===== config.mk =====
export PLATFORM = asap7
export DESIGN_NAME = fetch_unit
export DESIGN_NICKNAME = d
export VERILOG_FILES = /design/src/rtl/fetch_unit.sv
export SDC_FILE = /design/constraint.sdc
export NUM_CORES = 1
export LEC_CHECK = 0
export ABC_CLOCK_PERIOD_IN_PS = 290
export BUFFER_PORTS_ARGS = -buffer_cell BUFx4_ASAP7_75t_R
export CAP_MARGIN = 20
export CORE_MARGIN = 1.2
export CORE_UTILIZATION = 51
export CORNER = TC
export DETAILED_ROUTE_END_ITERATION = 10
export HOLD_SLACK_MARGIN = 5.0
export PLACE_DENSITY = 0.78
export SKIP_CTS_REPAIR_TIMING = 1
export SLEW_MARGIN = 20
export SYNTH_ARGS = -nofsm -noshare
export SYNTH_HDL_FRONTEND = slang
export SYNTH_SLANG_ARGS = --single-unit

===== constraint.sdc =====
# times in ps, capacitances in fF
create_clock -name clk -period 290 [get_ports clk]
set_input_delay 0 -clock clk [delete_from_list [all_inputs] [get_ports clk]]
set_output_delay 0 -clock clk [all_outputs]
set_load 0.5 [all_outputs]

===== src/rtl/fetch_unit.sv =====
// fetch_unit: instruction fetch stage in front of a combinational instr_mem.
// Owns the program counter, queues fetched {pc, instr} pairs in a small
// in-order circular buffer, hands them to decode over valid/ready, accepts
// redirects from execute/branch logic and stops fetching at the halt word.
module fetch_unit #(
  parameter logic [31:0] RESET_PC   = 32'h0000_0000,
  parameter int          DEPTH      = 2,
  parameter logic [31:0] HALT_INSTR = 32'h0000_0073
) (
  input  logic        clk,
  input  logic        rst,
  output logic [31:0] PC,
  input  logic [31:0] instrCode,
  input  logic        redirect_valid,
  input  logic [31:0] redirect_pc,
  output logic        out_valid,
  input  logic        out_ready,
  output logic [31:0] out_instr,
  output logic [31:0] out_pc,
  output logic        halted
);

  localparam int PTR_W = $clog2(DEPTH);
  localparam int CNT_W = PTR_W + 1;
  localparam logic [CNT_W-1:0] DEPTH_CNT = CNT_W'(DEPTH);

  typedef enum logic [1:0] {
    ST_BOOT = 2'd0,
    ST_RUN  = 2'd1,
    ST_HALT = 2'd2
  } state_t;

  typedef struct packed {
    logic [31:0] pc;
    logic [31:0] instr;
  } entry_t;

  state_t           state_q, state_d;
  logic [31:0]      pc_q, pc_d;
  logic [PTR_W-1:0] rd_ptr_q, rd_ptr_d;
  logic [PTR_W-1:0] wr_ptr_q, wr_ptr_d;
  logic [CNT_W-1:0] count_q, count_d;
  entry_t           entry_q [DEPTH];
  entry_t           entry_d [DEPTH];

  logic             pop;
  logic             push;
  logic             redirect_take;
  logic             queue_full;
  logic             fetch_is_halt;
  logic [31:0]      redirect_target;
  entry_t           head;

  // Handshake and fetch qualifiers shared by the state, PC and queue logic.
  always_comb begin
    redirect_target = redirect_pc & ~32'h0000_0003;
    queue_full      = (count_q == DEPTH_CNT);
    pop             = out_valid && out_ready;
    redirect_take   = redirect_valid && (state_q != ST_BOOT);
    push            = (state_q == ST_RUN) && !redirect_valid && (!queue_full || pop);
    fetch_is_halt   = (instrCode == HALT_INSTR);
  end

  // Next-state logic: BOOT lasts one cycle, a pushed halt word parks the
  // fetcher in HALT, and a taken redirect always lands back in RUN.
  always_comb begin
    state_d = state_q;
    case (state_q)
      ST_BOOT: state_d = ST_RUN;
      ST_RUN: begin
        if (redirect_take) begin
          state_d = ST_RUN;
        end else if (push && fetch_is_halt) begin
          state_d = ST_HALT;
        end
      end
      ST_HALT: begin
        if (redirect_take) begin
          state_d = ST_RUN;
        end
      end
      default: state_d = ST_BOOT;
    endcase
  end

  // Program counter: redirect wins, otherwise step by one word per push
  // and let the add wrap naturally at the top of the address space.
  always_comb begin
    pc_d = pc_q;
    if (redirect_take) begin
      pc_d = redirect_target;
    end else if (push) begin
      pc_d = pc_q + 32'd4;
    end
  end

  // Queue bookkeeping: a redirect flushes everything (including any pop
  // decode thought it made this cycle); otherwise push at the tail and pop
  // at the head independently, adjusting the count only when they differ.
  always_comb begin
    rd_ptr_d = rd_ptr_q;
    wr_ptr_d = wr_ptr_q;
    count_d  = count_q;
    for (int i = 0; i < DEPTH; i++) begin
      entry_d[i] = entry_q[i];
    end
    if (redirect_take) begin
      rd_ptr_d = '0;
      wr_ptr_d = '0;
      count_d  = '0;
    end else begin
      if (push) begin
        entry_d[wr_ptr_q].pc    = pc_q;
        entry_d[wr_ptr_q].instr = instrCode;
        wr_ptr_d                = wr_ptr_q + PTR_W'(1);
      end
      if (pop) begin
        rd_ptr_d = rd_ptr_q + PTR_W'(1);
      end
      case ({push, pop})
        2'b10:   count_d = count_q + CNT_W'(1);
        2'b01:   count_d = count_q - CNT_W'(1);
        default: count_d = count_q;
      endcase
    end
  end

  // State register with synchronous active-low reset; reset also empties
  // the queue so nothing fetched before it can reach decode.
  always_ff @(posedge clk) begin
    if (!rst) begin
      state_q  <= ST_BOOT;
      pc_q     <= RESET_PC;
      rd_ptr_q <= '0;
      wr_ptr_q <= '0;
      count_q  <= '0;
      for (int i = 0; i < DEPTH; i++) begin
        entry_q[i] <= '0;
      end
    end else begin
      state_q  <= state_d;
      pc_q     <= pc_d;
      rd_ptr_q <= rd_ptr_d;
      wr_ptr_q <= wr_ptr_d;
      count_q  <= count_d;
      for (int i = 0; i < DEPTH; i++) begin
        entry_q[i] <= entry_d[i];
      end
    end
  end

  // Head outputs are forced to zero when the queue is empty so decode never
  // sees a stale entry left behind in the buffer.
  always_comb begin
    head      = entry_q[rd_ptr_q];
    out_valid = (count_q != '0);
    out_pc    = out_valid ? head.pc : 32'd0;
    out_instr = out_valid ? head.instr : 32'd0;
    PC        = pc_q;
    halted    = (state_q == ST_HALT);
  end

endmodule


==> flow_summary_export.csv, run 1 <==
group,metric,value,unit
yosys,ys_ff_latch,161,
yosys,yosys_warnings,1,
sta,hold_viol,0,
critical_path,arrival,394,ps
route,drt-pass1-iter-count,4,
placement,pre_cts_slack,-0.961,ps
pwr,vdd_drop_max,0.00407,V
flow_run,drv_cap,0,
finish,ff_latch_area,47.0,um2
route,vias_per_cell,7.22,
route,ant_nets,0,
clock_network,cts_num_sinks,161,
global_routing,grt_pass1_wl,4.02,mm
sta,fmax,3.07,GHz
clock_network,worstSkewPairLatency,85,ps
die,num_rows,55,
route,num_vias,10140,
clock_network,cts_max_level,4,
global_routing,grt_pass1_vias,8095,
critical_path,endpoint_kind,"register",
clock_network,clk_pin_slew_worst_paths,16,ps
die,initial_utilization,52.5,%
sta,setup_viol_count_final,65,
pwr,leakagePower,166,nW
die,die_y,17.6,um
sta,worstMarginPinSlew,161,ps
critical_path,worstPathRequired,358,ps
yosys,syn_inst,935,
finish,num-fill-cells,1092,
route,wl,2.85,mm
yosys,synth_area,118,um2
finish,stdcell_area,158,um2
critical_path,path_max_fanout,74,
sta,setup_ws,-35.5,ps
route,drtIter0Drc,279,
status,outcome,"finished, violations left",
yosys,syn_area_per_cell,0.126,um2
clock_network,cts_tree,"done",
placement,placed_area,136,um2
finish,multi_input_area,60.0,um2
placement,place_congestion,0.535,
placement,dp_hpwl,1.76,mm
critical_path,start_kind,"register",
finish,nNetsFinal,1352,
route,drc,0,
sta,drv_slew,0,
global_routing,grt_max_degree,77,
sta,rsz0062_at_grt,"yes",
yosys,synth_ff_type,"DFFHQNx1",
yosys,synthArstFlopShare,0,%
clock_network,cts_buffer_depth,2,
global_routing,overflow,0,
pwr,p_total,1.63,mW
die,io_pins,166,
die,placeableCoreArea,225,um2
global_routing,grt_usage,9.98,%
yosys,synth_seq_area_share,39.8,%
pwr,p_per_area,10300,mW/mm2
finish,num_antenna_cells,0,
worst_hold_path,hp-class,"primary input to register",
die,die-width,17.6,um
clock_network,clock-root-buffer,"BUFx4",
status,violations,"negative setup slack",
sta,finalCritPeriodShare,112,%
sta,relSlewSlack,49.7,%
critical_path,path_class,"register to register",
die,dieArea,310,um2
yosys,ys_types,29,
route,routedWlPerCell,2.03,um
sta,fin_crit,325,ps
finish,syn2layout_area_growth,34.2,%
clock_network,cts_made_buffers,17,
finish,drive_gt1_share,55.0,%
sta,finClkSkew,6.54,ps
placement,io_buffers,159,
-- synthesized netlist by cell type, drive strengths merged, types with 5 or more instances --
cell type    n  share of area (%)
OA211      200                 20
DFFHQN     161                 40
XNOR2        5               0.68
NOR2         5               0.37
AND3        17                1.3
AO21         7               0.52
AND2        20                1.5
OR3         18                1.3
OR2          8               0.59
AO32        33                3.3
NAND2      196                 15
OR4         11               0.95
OA21        26                2.3
BUF         87                5.4
INV        107                4.0
OR5         10               0.99
-- through the flow --
step / setup TNS (ps) / util (%) / hold WS [ps] / instances
floorplan: -184 / - / 16.1 / 938
CTS: -737 / 63.3 / -46.1 / 1196
detailed placement: -0.961 / 60.8 / 45.0 / 1166
finish: -994 / 70.5 / 8.90 / 1405
global placement: 0 / 60.8 / 44.8 / 1166
global route: -943 / 70.5 / 5.08 / 1405
-- registers in the layout, indices dropped and copies added, names as in the netlist, named ones only --
signal,flops
entry_q,124
wr_ptr_q,1
state_q,2
rd_ptr_q,1
PC,30
count_q,2
-- final timing paths --
| kind | from | to | slack [ps] | cells past startpoint |
|---|---|---|---|---|
| min | instrCode[2] | entry_q[1][2] | 9 | 5 |
| min reg2reg | entry_q[1][34] | entry_q[1][34] | 75 | 2 |
| max reg2reg | count_q[0] | entry_q[0][11] | -35 | 6 |
| max | count_q[0] | entry_q[0][11] | -35 | 6 |
-- layer usage --
| metal | wire length [um] | up-vias | GRT usage [%] |
|---|---|---|---|
| M7 | 0 | - | 0 |
| M6 | 0 | 0 | 0 |
| M5 | 86 | 0 | 2.40 |
| M4 | 360 | 105 | 3.21 |
| M3 | 1400 | 673 | 18.3 |
| M2 | 1010 | 5391 | 25.0 |
| M1 | - | 3971 | - |
-- cells in the final DEF (no fill, tap or decap), types with 7 or more instances in the layout --
| cell | n |
|---|---|
| OR5x1 | 10 |
| OR4x1 | 11 |
| BUFx4 | 147 |
| NAND2x1 | 194 |
| BUFx4f | 13 |
| OA21x2 | 26 |
| AND2x2 | 20 |
| BUFx6f | 7 |
| BUFx3 | 37 |
| BUFx2 | 205 |
| AO32x1 | 33 |
| AND3x1 | 17 |
| AO21x1 | 7 |
| OA211x2 | 200 |
| BUFx10 | 18 |
| OR2x2 | 8 |
| DFFHQNx1 | 160 |
| INVx1 | 106 |
| OR3x1 | 17 |
-- worst max-delay path, cell delays in order, from the launching register on --
cell	delay [ps]
DFFHQNx1	57
BUFx3	27
AND3x1	29
OR3x1	46
BUFx24	37
NAND2x1	31
OA211x2	31
-- power by group --
group / switching (mW) / total, mW / leakage [nW] / internal (mW)
logic: 0.113 / 0.269 / 121 / 0.157
registers: 0.0241 / 0.726 / 35.9 / 0.702
clock network: 0.260 / 0.634 / 8.41 / 0.373
total: 0.397 / 1.63 / 166 / 1.23
-- final cells by class --
| cell class | instances | share of cell area (%) |
|---|---|---|
| multi-input combinational | 579 | 37.9 |
| timing repair buffer | 414 | 23.7 |
| clock inverter | 9 | 0.497 |
| tap | 110 | 2.03 |
| tie | 4 | 0.111 |
| sequential | 161 | 29.7 |
| inverter | 107 | 2.97 |
| clock buffer | 21 | 3.09 |
-- kinds of logic (layout without fill, tap and decap cells) --
logic type	Yosys count	after routing	share of synthesized area [%]
other	1	4	0.0371
buffers and inverters	194	551	9.39
xor gates and xnor gates	5	5	0.680
DFF	161	161	39.8
and+or+nand+nor	294	294	22.5
AOI/OAI and AO/OA	280	280	27.6
(Power assumes the default switching activity.)
==> inputs of run 2 (changes only) <==
ABC_CLOCK_PERIOD_IN_PS = 350   (was 290)
CORE_UTILIZATION = 57   (was 51)
PLACE_DENSITY = 0.82   (was 0.78)
clock period = 350 ps   (was 290 ps; I/O delays follow)
==> run 2 against run 1 <==
- sequential power fell by 17%
- first-iteration DRC count shrank 0.36%
- largest cell class unchanged
- highest routed layer unchanged
- fmax shrank 5.3%
- hold slack lost 39 ps
- clock skew up 0.67 ps
- the flow finishes with violations (negative hold slack)
==> flow_summary_export.csv, run 2 (synthesized netlist as in run 1, its figures left out) <==
group,metric,value,unit
status,outcome,"finished, violations left",
critical_path,path_class,"register to register",
clock_network,cts_num_sinks,161,
placement,pre_cts_slack,25.3,ps
die,placeableCoreArea,201,um2
clock_network,clock-root-buffer,"BUFx4",
global_routing,grt_max_degree,70,
die,io_pins,166,
finish,final_common_cell,"BUFx2",
sta,finClkSkew,7.21,ps
global_routing,grt_pass1_vias,8017,
sta,fin_crit,344,ps
critical_path,worstPathRequired,423,ps
finish,num-fill-cells,883,
finish,nNetsFinal,1360,
pwr,p_total,1.38,mW
route,ant_nets,0,
global_routing,overflow,0,
finish,drive_gt1_share,55.0,%
sta,relSlewSlack,53.2,%
flow_run,drv_cap,0,
route,drc,0,
status,violations,"negative hold slack",
placement,place_inst,1138,
route,wl,2.93,mm
sta,fmax,2.91,GHz
clock_network,clk_pin_slew_worst_paths,20,ps
die,initial_utilization,58.7,%
route,drtIter0Drc,278,
route,num_vias,10483,
route,routedWlPerCell,2.08,um
worst_hold_path,hp-class,"primary input to register",
sta,worstMarginPinSlew,150,ps
sta,hold_viol,12,
finish,syn2layout_area_growth,33.4,%
die,die-width,16.8,um
pwr,vdd_drop_max,0.00344,V
sta,tns,0,ps
sta,finalCritPeriodShare,98.2,%
die,dieArea,282,um2
sta,drv_slew,0,
sta,worst_hold_slack,-30.2,ps
placement,dp_hpwl,1.74,mm
route,vias_per_cell,7.44,
placement,place_congestion,0.541,
finish,instances_no_fill,1409,
route,drt-pass1-iter-count,4,
global_routing,grt_pass1_wl,4.02,mm
die,num_rows,52,
pwr,p_per_area,8780,mW/mm2
sta,setup_ws,6.30,ps
critical_path,endpoint_kind,"register",
critical_path,arrival,416,ps
finish,layout_common_cells,"239 x BUFx2, 200 x OA211x2, 196 x NAND2x1",
global_routing,grt_usage,10.8,%
clock_network,cts_max_level,4,
sta,setup_viol_count_final,0,
placement,io_buffers,159,
finish,top_register,"entry_q",
finish,largest_reg_flops,124,
critical_path,start_kind,"register",
clock_network,cts_made_buffers,17,
critical_path,path_max_fanout,21,
pwr,leakagePower,162,nW
clock_network,worstSkewPairLatency,87,ps
sta,rsz0062_at_grt,"no",
die,die_y,16.8,um
clock_network,cts_tree,"done",
finish,num_antenna_cells,0,
clock_network,cts_buffer_depth,2,
[run 2: per-stage QoR]
stage / area, um2 / utilization (%)
detailed placement: 134 / 66.5
global placement: 134 / 66.5
global route: 157 / 78.3
CTS: 140 / 69.6
finish: 157 / 78.3
floorplan: 118 / -
[run 2: layer usage]
metal  vias up  share of wire, %  GRT usage [%]  wire length (um)
M4         115                12           2.97               352
M6           0                 0              0                 0
M2        5565                35           26.4              1020
M5           0               3.1           3.06                92
M3         814                50           20.6              1460
M1        3989                 -              -                 -
M7           -                 0              0                 0
[run 2: path summary, 6_finish.rpt]
kind	start	endpoint	slack (ps)	depth (start not counted)
worst min-delay path	redirect_pc[16]	PC[16]	-30	3
worst max-delay path	PC[5]	PC[23]	6	7
worst min register to register	entry_q[1][39]	entry_q[1][39]	76	2
worst max register to register	PC[5]	PC[23]	6	7
[run 2: worst max-delay path: stages (launching register included)]
cell	delay (ps)
DFFHQNx1	66
OR4x1	58
OR5x1	55
BUFx6f	27
OR5x1	56
NAND2x1	13
AO32x1	25
BUFx2	19
[run 2: area by class of cell]
cell class	count	area, um2	area share [%]
sequential	161	47.0	29.9
clock inverter	9	0.962	0.612
inverter	107	4.68	2.98
multi-input combinational	579	59.8	38.1
tap	104	3.03	1.93
tie	4	0.175	0.111
timing repair buffer	422	36.4	23.2
clock buffer	23	5.16	3.28
[run 2: where the power goes]
group | total (mW) | internal, mW | leakage, nW | switching (mW)
logic | 0.219 | 0.128 | 117 | 0.0912
clock network | 0.558 | 0.328 | 9.09 | 0.230
registers | 0.604 | 0.581 | 35.9 | 0.0230
